### src/rtl/stopwatch_lap_cu_if.sv
// Request/response bundle between the stopwatch front panel and its lap control unit.
// master: the side issuing requests and supplying the live time word.
// slave : the control unit.
interface stopwatch_lap_cu_if #(
  parameter int unsigned TIME_W = 24,
  parameter int unsigned DEPTH  = 4
);
  localparam int unsigned CNT_W = $clog2(DEPTH) + 1;

  logic              i_clear;
  logic              i_runstop;
  logic              i_save;
  logic              i_restore;
  logic [TIME_W-1:0] i_time;

  logic              o_runstop;
  logic              o_clear;
  logic              o_save;
  logic              o_restore;
  logic [TIME_W-1:0] o_recall_time;
  logic [CNT_W-1:0]  o_lap_count;
  logic              o_full;
  logic              o_ovf;

  modport master (
    output i_clear, i_runstop, i_save, i_restore, i_time,
    input  o_runstop, o_clear, o_save, o_restore, o_recall_time,
           o_lap_count, o_full, o_ovf
  );

  modport slave (
    input  i_clear, i_runstop, i_save, i_restore, i_time,
    output o_runstop, o_clear, o_save, o_restore, o_recall_time,
           o_lap_count, o_full, o_ovf
  );
endinterface

### src/rtl/stopwatch_lap_cu.sv
// Stopwatch control unit with a circular lap buffer.
// Controls run/stop of the time datapath, clears it, stores lap times and
// recalls them newest-first, wrapping from the oldest back to the newest.
// Optional feature macro: LAP_OVERWRITE_EN -- when defined, a save into a full
// buffer overwrites the oldest lap instead of being rejected with o_ovf.
module stopwatch_lap_cu #(
  parameter int unsigned TIME_W = 24,
  parameter int unsigned DEPTH  = 4
) (
  input  logic                clk,
  input  logic                rst,
  stopwatch_lap_cu_if.slave   bus
);

  localparam int unsigned PTR_W = $clog2(DEPTH);
  localparam int unsigned CNT_W = PTR_W + 1;

  typedef enum logic [2:0] {
    ST_STOP    = 3'd0,
    ST_RUN     = 3'd1,
    ST_CLEAR   = 3'd2,
    ST_SAVE    = 3'd3,
    ST_RESTORE = 3'd4
  } state_e;

  state_e            state_q, state_d;

  // Registered outputs and their next values
  logic              runstop_q, runstop_d;
  logic              clear_q, clear_d;
  logic              save_q, save_d;
  logic              restore_q, restore_d;
  logic [TIME_W-1:0] recall_q, recall_d;
  logic              ovf_q, ovf_d;
  logic              full_q, full_d;

  // Lap bookkeeping
  logic [CNT_W-1:0]  count_q, count_d;
  logic [PTR_W-1:0]  wr_ptr_q, wr_ptr_d;
  logic [PTR_W-1:0]  rd_ptr_q, rd_ptr_d;
  logic              ret_run_q, ret_run_d;
  logic              mem_we;

  logic [TIME_W-1:0] lap_mem [DEPTH];

  // Oldest and newest occupied slots, used to wrap the recall pointer.
  // With a full buffer the count's low bits are zero, so oldest == wr_ptr.
  logic [PTR_W-1:0]  oldest_ptr, newest_ptr;
  assign oldest_ptr = wr_ptr_q - PTR_W'(count_q);
  assign newest_ptr = wr_ptr_q - PTR_W'(1);

  // State register
  always_ff @(posedge clk or negedge rst) begin
    if (!rst) state_q <= ST_STOP;
    else      state_q <= state_d;
  end

  // Next-state logic with clear > runstop > save > restore priority
  always_comb begin
    state_d = state_q;
    case (state_q)
      ST_STOP: begin
        if (bus.i_clear)                              state_d = ST_CLEAR;
        else if (bus.i_runstop)                       state_d = ST_RUN;
        else if (bus.i_save)                          state_d = ST_SAVE;
        else if (bus.i_restore && (count_q != '0))    state_d = ST_RESTORE;
      end
      ST_RUN: begin
        if (bus.i_runstop)   state_d = ST_STOP;
        else if (bus.i_save) state_d = ST_SAVE;
      end
      ST_CLEAR:   state_d = ST_STOP;
      ST_SAVE:    state_d = ret_run_q ? ST_RUN : ST_STOP;
      ST_RESTORE: state_d = ST_STOP;
      default:    state_d = ST_STOP;
    endcase
  end

  // Next values of outputs, counters and pointers for the current state
  always_comb begin
    runstop_d = runstop_q;
    clear_d   = 1'b0;
    save_d    = 1'b0;
    restore_d = 1'b0;
    recall_d  = '0;
    ovf_d     = 1'b0;
    count_d   = count_q;
    wr_ptr_d  = wr_ptr_q;
    rd_ptr_d  = rd_ptr_q;
    ret_run_d = ret_run_q;
    mem_we    = 1'b0;
    case (state_q)
      ST_STOP: begin
        runstop_d = 1'b0;
        ret_run_d = 1'b0;
      end
      ST_RUN: begin
        runstop_d = 1'b1;
        ret_run_d = 1'b1;
      end
      ST_CLEAR: begin
        runstop_d = 1'b0;
        clear_d   = 1'b1;
        count_d   = '0;
        wr_ptr_d  = '0;
        rd_ptr_d  = '0;
      end
      ST_SAVE: begin
        // runstop holds its value so a lap taken while running never pauses the datapath
        if (!full_q) begin
          mem_we   = 1'b1;
          save_d   = 1'b1;
          wr_ptr_d = wr_ptr_q + PTR_W'(1);
          rd_ptr_d = wr_ptr_q;
          count_d  = count_q + CNT_W'(1);
        end else begin
`ifdef LAP_OVERWRITE_EN
          mem_we   = 1'b1;
          save_d   = 1'b1;
          wr_ptr_d = wr_ptr_q + PTR_W'(1);
          rd_ptr_d = wr_ptr_q;
`else
          ovf_d    = 1'b1;
`endif
        end
      end
      ST_RESTORE: begin
        runstop_d = 1'b0;
        restore_d = 1'b1;
        recall_d  = lap_mem[rd_ptr_q];
        rd_ptr_d  = (rd_ptr_q == oldest_ptr) ? newest_ptr : (rd_ptr_q - PTR_W'(1));
      end
      default: begin
        runstop_d = 1'b0;
      end
    endcase
    full_d = (count_d == CNT_W'(DEPTH));
  end

  // Output and bookkeeping registers
  always_ff @(posedge clk or negedge rst) begin
    if (!rst) begin
      runstop_q <= 1'b0;
      clear_q   <= 1'b0;
      save_q    <= 1'b0;
      restore_q <= 1'b0;
      recall_q  <= '0;
      ovf_q     <= 1'b0;
      full_q    <= 1'b0;
      count_q   <= '0;
      wr_ptr_q  <= '0;
      rd_ptr_q  <= '0;
      ret_run_q <= 1'b0;
    end else begin
      runstop_q <= runstop_d;
      clear_q   <= clear_d;
      save_q    <= save_d;
      restore_q <= restore_d;
      recall_q  <= recall_d;
      ovf_q     <= ovf_d;
      full_q    <= full_d;
      count_q   <= count_d;
      wr_ptr_q  <= wr_ptr_d;
      rd_ptr_q  <= rd_ptr_d;
      ret_run_q <= ret_run_d;
    end
  end

  // Lap storage; contents are never readable while the count is zero, so no reset
  always_ff @(posedge clk) begin
    if (mem_we) lap_mem[wr_ptr_q] <= bus.i_time;
  end

  assign bus.o_runstop     = runstop_q;
  assign bus.o_clear       = clear_q;
  assign bus.o_save        = save_q;
  assign bus.o_restore     = restore_q;
  assign bus.o_recall_time = recall_q;
  assign bus.o_lap_count   = count_q;
  assign bus.o_full        = full_q;
  assign bus.o_ovf         = ovf_q;

endmodule

### src/flat_wrapper.sv
// flat-port wrapper written by rule: the top's interface ports become plain ports
module stopwatch_lap_cu_flat 
#(
  parameter int unsigned TIME_W = 24,
  parameter int unsigned DEPTH  = 4
)
  (clk, rst, bus_i_clear, bus_i_runstop, bus_i_save, bus_i_restore, bus_i_time, bus_o_runstop, bus_o_clear, bus_o_save, bus_o_restore, bus_o_recall_time, bus_o_lap_count, bus_o_full, bus_o_ovf);
  stopwatch_lap_cu_if #(.TIME_W(TIME_W), .DEPTH(DEPTH)) bus_i ();
  input  logic clk;
  input  logic rst;
  input wire logic [$bits(bus_i.i_clear)-1:0] bus_i_clear;
  input wire logic [$bits(bus_i.i_runstop)-1:0] bus_i_runstop;
  input wire logic [$bits(bus_i.i_save)-1:0] bus_i_save;
  input wire logic [$bits(bus_i.i_restore)-1:0] bus_i_restore;
  input wire logic [$bits(bus_i.i_time)-1:0] bus_i_time;
  output wire logic [$bits(bus_i.o_runstop)-1:0] bus_o_runstop;
  output wire logic [$bits(bus_i.o_clear)-1:0] bus_o_clear;
  output wire logic [$bits(bus_i.o_save)-1:0] bus_o_save;
  output wire logic [$bits(bus_i.o_restore)-1:0] bus_o_restore;
  output wire logic [$bits(bus_i.o_recall_time)-1:0] bus_o_recall_time;
  output wire logic [$bits(bus_i.o_lap_count)-1:0] bus_o_lap_count;
  output wire logic [$bits(bus_i.o_full)-1:0] bus_o_full;
  output wire logic [$bits(bus_i.o_ovf)-1:0] bus_o_ovf;
  assign bus_i.i_clear = bus_i_clear;
  assign bus_i.i_runstop = bus_i_runstop;
  assign bus_i.i_save = bus_i_save;
  assign bus_i.i_restore = bus_i_restore;
  assign bus_i.i_time = bus_i_time;
  assign bus_o_runstop = bus_i.o_runstop;
  assign bus_o_clear = bus_i.o_clear;
  assign bus_o_save = bus_i.o_save;
  assign bus_o_restore = bus_i.o_restore;
  assign bus_o_recall_time = bus_i.o_recall_time;
  assign bus_o_lap_count = bus_i.o_lap_count;
  assign bus_o_full = bus_i.o_full;
  assign bus_o_ovf = bus_i.o_ovf;
  stopwatch_lap_cu #(.TIME_W(TIME_W), .DEPTH(DEPTH)) u_core (.clk(clk), .rst(rst), .bus(bus_i));
endmodule
### config.mk
export PLATFORM = asap7
export DESIGN_NAME = stopwatch_lap_cu_flat
export DESIGN_NICKNAME = d
export VERILOG_FILES = /design/src/rtl/stopwatch_lap_cu_if.sv /design/src/rtl/stopwatch_lap_cu.sv /design/src/flat_wrapper.sv
export SDC_FILE = /design/constraint.sdc
export NUM_CORES = 1
export LEC_CHECK = 0
export BUFFER_PORTS_ARGS = -buffer_cell BUFx3_ASAP7_75t_R
export CAP_MARGIN = 10
export CORE_MARGIN = 1.2
export CORE_UTILIZATION = 45
export CORNER = TC
export DETAILED_ROUTE_END_ITERATION = 8
export GPL_ROUTABILITY_DRIVEN = 0
export PLACE_DENSITY = 0.65
export SETUP_SLACK_MARGIN = 30.0
export SLEW_MARGIN = 40
export SYNTH_ARGS = -nofsm -noshare
export SYNTH_HDL_FRONTEND = slang
export SYNTH_SLANG_ARGS = --single-unit
### constraint.sdc
# times in ps, capacitances in fF
create_clock -name clk -period 380 [get_ports clk]
set_input_delay 38 -clock clk [delete_from_list [all_inputs] [get_ports clk]]
set_output_delay 38 -clock clk [all_outputs]
set_load 1 [all_outputs]
==> results of run 1 <==
[state kept, by name (all words and copies together) (netlist names), 2 cells and up]
register	count
u_core.lap_mem	96
u_core.wr_ptr_q	2
u_core.bus.o_recall_time	24
u_core.bus.o_lap_count	3
u_core.state_q	3
u_core.rd_ptr_q	2
[per-layer routing]
metal  up-vias  GRT usage
M7           -          0
M6           0          0
M5           0     0.0216
M4          53     0.0218
M3         218      0.150
M2        3108      0.161
M1        2363          -
[synthesized netlist by cell type (all sizes together)]
master | number | area [um^2]
NOR2 | 101 | 8.89
NOR3 | 1 | 0.160
AOI21 | 2 | 0.233
INV | 94 | 4.14
OR3 | 3 | 0.277
AO22 | 1 | 0.131
XNOR2 | 4 | 0.642
OR4 | 3 | 0.306
NAND2 | 55 | 4.81
AO21 | 106 | 9.83
AND3 | 12 | 1.06
DFFHQN | 96 | 28.0
AO32 | 1 | 0.117
AND2 | 3 | 0.262
AND4 | 2 | 0.204
OA211 | 48 | 5.60
OA21 | 31 | 3.16
OAI21 | 1 | 0.117
DFFASRHQN | 41 | 15.5
TIEHI | 1 | 0.0437
AO221 | 1 | 0.146
BUF | 46 | 4.30
OR2 | 1 | 0.0875
OAI22 | 2 | 0.292
NAND3 | 1 | 0.160
[logic make-up (layout without fill, tap and decap cells)]
group | Yosys count | in the layout | synth area share
compound gates | 193 | 193 | 0.222
simple gates | 182 | 182 | 0.183
buf+inv | 140 | 257 | 0.0954
flops | 137 | 137 | 0.492
xor+xnor | 4 | 4 | 0.00725
other cells | 1 | 41 | 0.000494
[power groups by stage]
stage | Clock [mW] | Combinational (mW) | Sequential [mW]
finish | 0.485 | 0.630 | 0.735
CTS | 0.490 | 0.630 | 0.735
global placement | 0 | 0.608 | 0.746
floorplan | 0 | 0.588 | 0.722
detailed placement | 0 | 0.616 | 0.747
global route | 0.503 | 0.663 | 0.744
[cell type report]
type / count / area, um^2
Clock buffer: 26 / 5.60
Multi-Input combinational cell: 379 / 36.5
Sequential cell: 137 / 43.5
Clock inverter: 6 / 0.467
Tap cell: 102 / 2.97
Tie cell: 41 / 1.79
Fill cell: 1005 / 85.8
Timing Repair Buffer: 131 / 11.0
Inverter: 94 / 4.14
[worst max-delay path, stage by stage (launching register included)]
cell and delay (ps):
DFFASRHQNx1 91, OR3x2 59, NOR2x2 16, AND3x1 29, BUFx6f 34, NOR2x1 22, AO21x2 28
[final timing paths]
| kind | startpoint | end | slack (ps) | cells past startpoint |
|---|---|---|---|---|
| max | u_core.state_q[0] | u_core.lap_mem[0][9] | 67 | 6 |
| min | rst | u_core.bus.o_recall_time[0] | 5 | 3 |
| max reg2reg | u_core.state_q[0] | u_core.lap_mem[0][9] | 67 | 6 |
| min reg2reg | u_core.lap_mem[0][23] | u_core.lap_mem[0][23] | 67 | 2 |
| max in group asynchronous | rst | u_core.ret_run_q | 337 | 3 |
| min in group clk | bus_i_save | u_core.state_q[2] | 12 | 5 |
[what timing repair did]
action,4_1_cts,5_1_grt
resized for setup,0,0
hold endpoints to repair,140,0
hold buffers,59,0
[per-stage QoR]
step            util  total power, mW  hold slack [ps]  cells
2_1_floorplan      -             1.31             16.8    697
3_3_place_gp   0.499             1.35             56.2    825
3_5_place_dp   0.499             1.36             56.0    825
4_1_cts        0.553             1.86             8.19    916
5_1_grt        0.553             1.91             3.70    916
6_report       0.553             1.85             5.24    916
==> metrics.log, run 1 <==
INFO  metric grtUsageTotal = 0.0728
INFO  metric max_slew_margin = 0.218
INFO  metric path_clk_slew = 15 ps
INFO  metric finalWorstPathRequiredPeriod = 313 ps
INFO  metric final-max-slew-violation-count = 0
INFO  metric maxCapViolCount = 0
INFO  metric type_of_the_most_critical_hold_path = input pin to asynchronous set/reset pin
INFO  metric postSynthCellCount = 657
INFO  metric cts_buffers = 17
INFO  metric worst-slew-pin-transition = 250 ps
INFO  metric drive_above_1_share = 0.360
INFO  metric grt_pass1_vias = 5617
INFO  metric antenna-diode-count = 0
INFO  metric combPwrFrac = 0.341
INFO  metric p_int = 1.29 mW
INFO  metric hold_viol_final = 0
INFO  metric detailedPlace.worstSlack = 83.8 ps
INFO  metric critPathLaunchType = flop
INFO  metric clock-sinks = 137
INFO  metric m4_length = 109 um
INFO  metric placement.io_buffers = 62
INFO  metric power_leakage = 91.7 nW
INFO  metric power.share.clock = 0.262
INFO  metric final_cell_mix = 100 x NOR2x1, 96 x DFFHQNx1, 92 x INVx1
INFO  metric die-area = 270 um^2
INFO  metric leading_cell_type_in_the_layout_fill_and_taps_excluded = NOR2x1
INFO  metric cell_area_after_placement = 95.6 um^2
INFO  metric yosysUniqueCellTypes = 34
INFO  metric die_width = 16.4 um
INFO  metric rsz0062_at_grt = false
INFO  metric synth-seq-area-share = 0.492
INFO  metric core_area = 192 um^2
INFO  metric finalWirelength = 1540 um
INFO  metric num-nets-final = 831
INFO  metric rows = 51
INFO  metric clock_tree.htree_level_count = 4
INFO  metric postSynthAreaPerCell = 0.135 um^2
INFO  metric outcome = finished, final reports clean
INFO  metric synth_seq_cells = 137
INFO  metric tns = 0 ps
INFO  metric clock-root-buffer = BUFx4
INFO  metric grt_start_max_net_pins = 99
INFO  metric m2Wirelength = 624 um
INFO  metric cts_buffer_depth = 2
INFO  metric cellPowerDensity = 17500 nW/um^2
INFO  metric setup_viol = 0
INFO  metric global_route_wire_length_before_repair = 2540 um
INFO  metric achievable-frequency = 3200 MHz
INFO  metric dp.final_hpwl = 956 um
INFO  metric drt-initial-drc-count = 166
INFO  metric yosysWarnings = 1
INFO  metric drt-vias-per-instance = 6.27
INFO  metric peakVddDrop = 5010 uV
INFO  metric cts_setup_buffers = 0
INFO  metric timing.setup.critical_path_class = flop to flop
INFO  metric grt_overflow = 0
INFO  metric post-route-drc-count = 0
INFO  metric worst_skew_pair.late_latency = 84 ps
INFO  metric detailroute.wirelength.m3 = 756 um
INFO  metric highest_metal_layer_with_signal_wires = M5
INFO  metric endpoint_class_of_the_critical_path = flop
INFO  metric syn_to_final_growth = 19.8%
INFO  metric critical_path_peak_fanout = 44
INFO  metric seqPwrFrac = 0.397
INFO  metric cts_tree = built
INFO  metric routed_wire_length_per_instance = 1.68 um
INFO  metric required = 456 ps
INFO  metric worst_clock_skew = 4.89 ps
INFO  metric drt_pass1_iterations = 3
INFO  metric stdcell_area = 106 um^2
INFO  metric layout_setup_ws = 67.1 ps
INFO  metric netlist_area = 88.5 um^2
INFO  metric initial_utilization = 0.461
INFO  metric power.switching_fraction = 0.305
INFO  metric routed-via-count = 5742
INFO  metric chip_height = 16.4 um
INFO  metric ios = 63
INFO  metric antenna_left = 0
INFO  metric worstPathArrival = 389 ps
INFO  metric fin_crit_sh = 0.823
INFO  metric net-switching-power = 0.565 mW
No activity file was read; power rests on OpenSTA's default activity.
==> run 2: changes to the inputs <==
Settings changed: PLACE_DENSITY 0.65 to 0.67.
Clock period 380 ps to 268 ps, I/O delays scaled along.
==> metrics.log, run 2 (same netlist as run 1, synthesis figures left out) <==
INFO  metric outcome = finished, violations left
INFO  metric failed_checks = hold timing
INFO  metric dp.final_hpwl = 1000 um (+5.0%)
INFO  metric cts_buffer_depth = 2 (unchanged)
INFO  metric required = 329 ps (-127 ps)
INFO  metric drive_above_1_share = 0.474 (+0.114)
INFO  metric max_flop_register = u_core.lap_mem
INFO  metric grt_overflow = 0 (unchanged)
INFO  metric rsz0062_at_grt = true
INFO  metric critical_path_peak_fanout = 3 (-93%)
INFO  metric power_leakage = 115 nW (+26%)
INFO  metric detailedPlace.worstSlack = 12.1 ps (-71.7 ps)
INFO  metric final-max-slew-violation-count = 0 (unchanged)
INFO  metric cell_area_after_placement = 98.0 um^2 (+2.5%)
INFO  metric global_route_wire_length_before_repair = 2720 um (+7.1%)
INFO  metric crit-reg2reg-launch = u_core.wr_ptr_q[0]
INFO  metric core_area = 192 um^2 (unchanged)
INFO  metric chip_height = 16.4 um (unchanged)
INFO  metric rows = 51 (unchanged)
INFO  metric finalWorstPathRequiredPeriod = 252 ps (-60.8 ps)
INFO  metric drt-initial-drc-count = 174 (+4.8%)
INFO  metric antenna_left = 0 (unchanged)
INFO  metric final_cell_mix = 96 x DFFHQNx1, 89 x INVx1, 87 x BUFx3
INFO  metric fin_crit_sh = 0.941 (+0.117)
INFO  metric drt_pass1_iterations = 3 (unchanged)
INFO  metric worst_setup_path_startpoint = u_core.wr_ptr_q[0]
INFO  metric finalWirelength = 1860 um (+21%)
INFO  metric fin_total_pwr = 2.86 mW (+55%)
INFO  metric worst-path-buf-inv = 1 (unchanged)
INFO  metric reg2reg_to = u_core.rd_ptr_q[1]
INFO  metric largest_reg_flops = 96 (unchanged)
INFO  metric max_slew_margin = 0.504 (+0.287)
INFO  metric rrSetupSlack = 16 ps (-51 ps)
INFO  metric worstPathArrival = 313 ps (-76 ps)
INFO  metric path_clk_slew = 15 ps (about the same)
INFO  metric initial_utilization = 0.461 (unchanged)
INFO  metric endpoint_class_of_the_critical_path = flop
INFO  metric timing.critical_path.slowest_cell_delay = 75 ps (-16 ps)
INFO  metric routed-via-count = 6384 (+11%)
INFO  metric layout_setup_ws = 15.9 ps (-51.2 ps)
INFO  metric clock_tree.htree_level_count = 4 (unchanged)
INFO  metric achievable-frequency = 3970 MHz (+24%)
INFO  metric grtUsageTotal = 0.0788 (+0.00599)
INFO  metric syn_to_final_growth = 34.7%
INFO  metric critPathLaunchType = flop
INFO  metric clock-sinks = 137 (unchanged)
INFO  metric setup_viol = 0 (unchanged)
INFO  metric cellPowerDensity = 24000 nW/um^2 (+38%)
INFO  metric maxCapViolCount = 0 (unchanged)
INFO  metric grt_start_max_net_pins = 99 (unchanged)
INFO  metric stdcell_area = 119 um^2 (+12%)
INFO  metric tns = 0 ps (unchanged)
INFO  metric timing.setup.critical_path_class = flop to flop
INFO  metric routed_wire_length_per_instance = 1.87 um (+11%)
INFO  metric leading_cell_type_in_the_layout_fill_and_taps_excluded = DFFHQNx1
INFO  metric critPathTopFamily = simple AND/OR/NAND/NOR gates
INFO  metric die_width = 16.4 um (unchanged)
INFO  metric whs = -0.985 ps (-6.22 ps)
INFO  metric ios = 63 (unchanged)
INFO  metric worst_skew_pair.late_latency = 83 ps (about the same)
INFO  metric die-area = 270 um^2 (unchanged)
INFO  metric worst_path_max_delay_cell = DFFASRHQNx1
INFO  metric crit_cells = 6 (unchanged)
INFO  metric cts_tree = built
INFO  metric crit_chain = BUFx3 -> OR3x1 -> AO21x1 -> AND3x1 -> OR3x1 -> NAND3x1
INFO  metric worst_r2r_path_depth = 6 (unchanged)
INFO  metric cp_common_cell = OR3x1
INFO  metric worst_clock_skew = 4.66 ps (-0.230 ps)
INFO  metric post-route-drc-count = 0 (unchanged)
INFO  metric cts_buffers = 17 (unchanged)
INFO  metric clock-root-buffer = BUFx4
INFO  metric placement.io_buffers = 62 (unchanged)
INFO  metric grt_pass1_vias = 5748 (+2.3%)
INFO  metric type_of_the_most_critical_hold_path = input pin to asynchronous set/reset pin
INFO  metric critPathCapture = u_core.rd_ptr_q[1]
INFO  metric worst-slew-pin-transition = 159 ps (-91.7 ps)
INFO  metric drt-vias-per-instance = 6.42 (+2.4%)
INFO  metric peakVddDrop = 7130 uV (+42%)
INFO  metric hold_viol_final = 2 (+2)
INFO  metric num-nets-final = 910 (+9.5%)
INFO  metric antenna-diode-count = 0 (unchanged)
[run 2: metal layers]
layer / wire (um) / track usage / up-vias
M6: 0 / 0 / 0
M3: 944 / 0.163 / 339
M5: 55 / 0.0223 / 0
M2: 699 / 0.177 / 3464
M4: 157 / 0.0212 / 58
M7: 0 / 0 / -
M1: - / - / 2523
[run 2: metrics by stage]
stage	hold slack [ps]	std cells	util
2_1_floorplan	5.64	697	-
6_report	-0.985	995	0.622
5_1_grt	0.311	995	0.622
3_3_place_gp	46.3	843	0.511
3_5_place_dp	45.9	843	0.511
4_1_cts	0.213	957	0.582
[run 2: how the worst min path moves through the flow]
| stage | slack, ps | endpoint | cells past startpoint | from |
|---|---|---|---|---|
| after floorplan | 6 | u_core.bus.o_clear | 0 | rst |
| after global placement | 46 | u_core.state_q[2] | 2 | bus_i_restore |
| after detailed placement | 46 | u_core.state_q[2] | 2 | bus_i_restore |
| after CTS | 0.2 | u_core.lap_mem[1][15] | 4 | bus_i_time[15] |
| after global routing | 0.3 | u_core.bus.o_recall_time[21] | 4 | rst |
| final | -1 | u_core.bus.o_recall_time[21] | 4 | rst |
[run 2: report_power, final]
part           switching (mW)  total (mW)  internal [mW]
clock                   0.249       0.679          0.430
combinational           0.482        1.14          0.654
sequential              0.166        1.05          0.881
total                   0.897        2.86           1.97
[run 2: final cells by class]
class / count / area, um^2
Fill cell: 932 / 72.6
Sequential cell: 137 / 43.5
Multi-Input combinational cell: 380 / 39.8
Timing Repair Buffer: 209 / 20.9
Clock buffer: 25 / 5.39
Inverter: 94 / 4.27
Tap cell: 102 / 2.97
Tie cell: 41 / 1.79
Clock inverter: 7 / 0.539
[run 2: worst reg2reg max path, stage delays in order, from the launching register on]
cell,delay [ps]
DFFASRHQNx1,75
BUFx3,30
OR3x1,28
AO21x1,27
AND3x1,24
OR3x1,33
NAND3x1,14
[run 2: timing repair]
action                                 in CTS  in global routing
pin swaps                                   7                 10
gates resized for setup                    32                 77
cloned                                      6                  8
setup endpoints to repair                 101                124
hold buffers                               64                 21
setup buffers                              12                  9
endpoints found under the hold margin     140                 75
==> run 3: changes to the inputs <==
Settings changed: ABC_AREA set to 1.
==> metrics.log, run 3 <==
INFO  metric fin_total_pwr = 2.80 mW (-2.2%)
INFO  metric timing.critical_path.slowest_cell_delay = 77 ps (+2 ps)
INFO  metric critical_path_peak_fanout = 4 (+1)
INFO  metric worstPathArrival = 339 ps (+26 ps)
INFO  metric rows = 51 (unchanged)
INFO  metric netlist_area = 88.1 um^2 (-0.44%)
INFO  metric drt-initial-drc-count = 136 (-22%)
INFO  metric antenna-diode-count = 0 (unchanged)
INFO  metric routed_wire_length_per_instance = 1.89 um (+1.2%)
INFO  metric worst-slew-pin-transition = 143 ps (-15.8 ps)
INFO  metric critPathTopFamily = simple AND/OR/NAND/NOR gates
INFO  metric drt-vias-per-instance = 6.44 (+0.35%)
INFO  metric stdcell_area = 121 um^2 (+1.3%)
INFO  metric failed_checks = setup timing
INFO  metric placement.io_buffers = 62 (unchanged)
INFO  metric worst-path-buf-inv = 2 (+1)
INFO  metric syn_to_final_growth = 37.1%
INFO  metric antenna_left = 0 (unchanged)
INFO  metric cts_buffers = 17 (unchanged)
INFO  metric synth_top_area_frac = 0.318 (+0.00141)
INFO  metric final-max-slew-violation-count = 0 (unchanged)
INFO  metric max_slew_margin = 0.554 (+0.0494)
INFO  metric worst_clock_skew = 7.99 ps (+3.33 ps)
INFO  metric synth_seq_cells = 137 (unchanged)
INFO  metric ys_top_cells_by_count = 155 x AO21x1, 105 x NOR2x1, 96 x DFFHQNx1, 47 x AO21x2, 46 x INVx1
INFO  metric whs = 2.03 ps (+3.02 ps)
INFO  metric async_reset_ff_frac = 0.299 (unchanged)
INFO  metric clock_tree.htree_level_count = 4 (unchanged)
INFO  metric cell_area_after_placement = 98.5 um^2 (+0.45%)
INFO  metric finalWorstPathRequiredPeriod = 270 ps (+18.2 ps)
INFO  metric finalWirelength = 1800 um (-3.1%)
INFO  metric outcome = finished, violations left
INFO  metric clock-root-buffer = BUFx4
INFO  metric power_leakage = 124 nW (+7.1%)
INFO  metric final_core_utilization = 0.630 (+0.00821)
INFO  metric cp_common_cell = NAND2x1
INFO  metric routed-via-count = 6136 (-3.9%)
INFO  metric hold_viol_final = 0 (-2)
INFO  metric layout_setup_ws = -2.33 ps (-18.2 ps)
INFO  metric worst_path_max_delay_cell = DFFASRHQNx1
INFO  metric achievable-frequency = 3700 MHz (-6.7%)
INFO  metric chip_height = 16.4 um (-0.19%)
INFO  metric m4_length = 129 um (-18%)
INFO  metric fin_crit_sh = 1.01 (+0.0679)
INFO  metric max_flop_register = u_core.lap_mem
INFO  metric drt_pass1_iterations = 3 (unchanged)
INFO  metric ios = 63 (unchanged)
INFO  metric type_of_the_most_critical_hold_path = input pin to flop
INFO  metric largest_reg_flops = 96 (unchanged)
INFO  metric die-area = 269 um^2 (-0.38%)
INFO  metric initial_utilization = 0.459 (-0.00205)
INFO  metric timing.setup.critical_path_class = flop to flop
INFO  metric post-route-drc-count = 0 (unchanged)
INFO  metric dp.final_hpwl = 1090 um (+8.3%)
INFO  metric critPathLaunchType = flop
INFO  metric endpoint_class_of_the_critical_path = flop
INFO  metric core_area = 192 um^2 (unchanged)
INFO  metric maxCapViolCount = 0 (unchanged)
INFO  metric yosysWarnings = 1 (unchanged)
INFO  metric crit_chain = BUFx3 -> OAI21x1 -> NAND3x1 -> NAND2x1 -> OAI21x1 -> NAND2x1 -> INVx2 -> NAND2x1 -> NAND2x1 -> AOI21x1
INFO  metric worst_skew_pair.late_latency = 86 ps (+3 ps)
INFO  metric clock-sinks = 137 (unchanged)
INFO  metric postSynthCellCount = 614 (-6.5%)
INFO  metric detailedPlace.worstSlack = -9.77 ps (-21.9 ps)
INFO  metric setup_viol = 1 (+1)
INFO  metric drive_above_1_share = 0.479 (+0.00575)
INFO  metric cellPowerDensity = 23200 nW/um^2 (-3.5%)
INFO  metric required = 336 ps (+7 ps)
INFO  metric global_route_wire_length_before_repair = 2920 um (+7.2%)
INFO  metric synth-main-ff-cell = DFFHQNx1
INFO  metric leading_cell_type_in_the_layout_fill_and_taps_excluded = AO21x1
INFO  metric cts_buffer_depth = 2 (unchanged)
INFO  metric grt_start_max_net_pins = 51 (-48%)
INFO  metric rsz0062_at_grt = true
INFO  metric post-synth-top-area-cell = DFFHQNx1
INFO  metric synth-seq-area-share = 0.494 (+0.00220)
INFO  metric grtUsageTotal = 0.0849 (+0.00608)
INFO  metric synthTopCellsByArea = DFFHQNx1 32%, DFFASRHQNx1 18%, AO21x1 15%, NOR2x1 10%, AO21x2 5.4%
INFO  metric grt_overflow = 0 (unchanged)
INFO  metric postSynthAreaPerCell = 0.144 um^2 (+6.5%)
INFO  metric m2Wirelength = 681 um (-2.6%)
INFO  metric num-nets-final = 868 (-4.6%)
INFO  metric path_clk_slew = 15 ps (about the same)
INFO  metric yosysUniqueCellTypes = 34 (unchanged)
INFO  metric grt_pass1_vias = 5956 (+3.6%)
INFO  metric die_width = 16.4 um (-0.19%)
INFO  metric detailroute.wirelength.m3 = 941 um (-0.32%)
INFO  metric final_cell_mix = 154 x AO21x1, 96 x NOR2x2, 96 x DFFHQNx1
INFO  metric synth_most_common_cell = AO21x1
INFO  metric cts_tree = built
INFO  metric peakVddDrop = 6950 uV (-2.5%)
run 3: cell count changes after synthesis, sizes merged, moves of 28 or more:
cell / previous run / this run
AO21: 106 / 202
AOI21: 2 / 30
INV: 94 / 52
NAND2: 55 / 9
OA21: 31 / 0
OA211: 48 / 1
run 3: worst min-delay path: stages:
cell	delay, ps
BUFx2	15
BUFx3	16
BUFx2	20
AO21x1	20
run 3: area by class of cell:
type | count | area, um^2
clock buffers | 28 | 5.06
clock inverters | 4 | 0.321
fillers | 862 | 71.0
inverters | 52 | 2.43
multi-input cells | 384 | 42.7
flip-flops and latches | 137 | 43.5
well taps | 102 | 2.97
tie cells | 41 | 1.79
repair buffers | 205 | 22.0
run 3: cells by family after synthesis:
family                 count (synthesis)  share of synthesized area
AO/OA/AOI/OAI                        243                      0.263
XOR/XNOR                               4                    0.00745
buffers and inverters                 93                     0.0895
flip-flops                           137                      0.494
other                                  1                   0.000496
AND/OR/NAND/NOR                      136                      0.145
run 3: power by group:
group / switching (mW) / internal, mW / total [mW]
sequential: 0.171 / 0.859 / 1.03
clock: 0.237 / 0.388 / 0.624
combinational: 0.501 / 0.642 / 1.14
total: 0.910 / 1.89 / 2.80
run 3: per-stage QoR:
step	setup TNS, ps	std cells
floorplan	0	654
CTS	-0.655	937
finish	-2.33	953
global placement	-4.22	814
global route	-28.4	953
detailed placement	-17.3	814
run 3: layer usage:
layer / GRT usage / vias to the layer above / part of all wire
M7: 0 / - / 0
M6: 0 / 0 / 0
M3: 0.182 / 265 / 0.52
M4: 0.0218 / 55 / 0.072
M5: 0.0239 / 0 / 0.027
M1: - / 2434 / -
M2: 0.183 / 3382 / 0.38
run 3: timing repair:
| action | CTS | global route |
|---|---|---|
| hold buffers | 64 | 8 |
| gates cloned | 10 | 1 |
| endpoints found under the hold margin | 140 | 32 |
| setup endpoints to repair | 116 | 122 |
| pin swaps | 7 | 7 |
| gates resized for setup | 117 | 27 |
| setup buffers | 17 | 7 |
run 3: worst paths after layout:
kind / startpoint / slack, ps / depth (start not counted) / endpoint
setup / recovery: u_core.bus.o_lap_count[0] / -2 / 10 / u_core.rd_ptr_q[1]
hold / removal: bus_i_time[0] / 2 / 4 / u_core.lap_mem[2][0]
setup reg to reg: u_core.bus.o_lap_count[0] / -2 / 10 / u_core.rd_ptr_q[1]
hold reg to reg: u_core.lap_mem[2][21] / 69 / 2 / u_core.bus.o_recall_time[21]
max in group asynchronous: rst / 218 / 4 / u_core.bus.o_recall_time[18]
min in group asynchronous: rst / 5 / 4 / u_core.bus.o_recall_time[4]
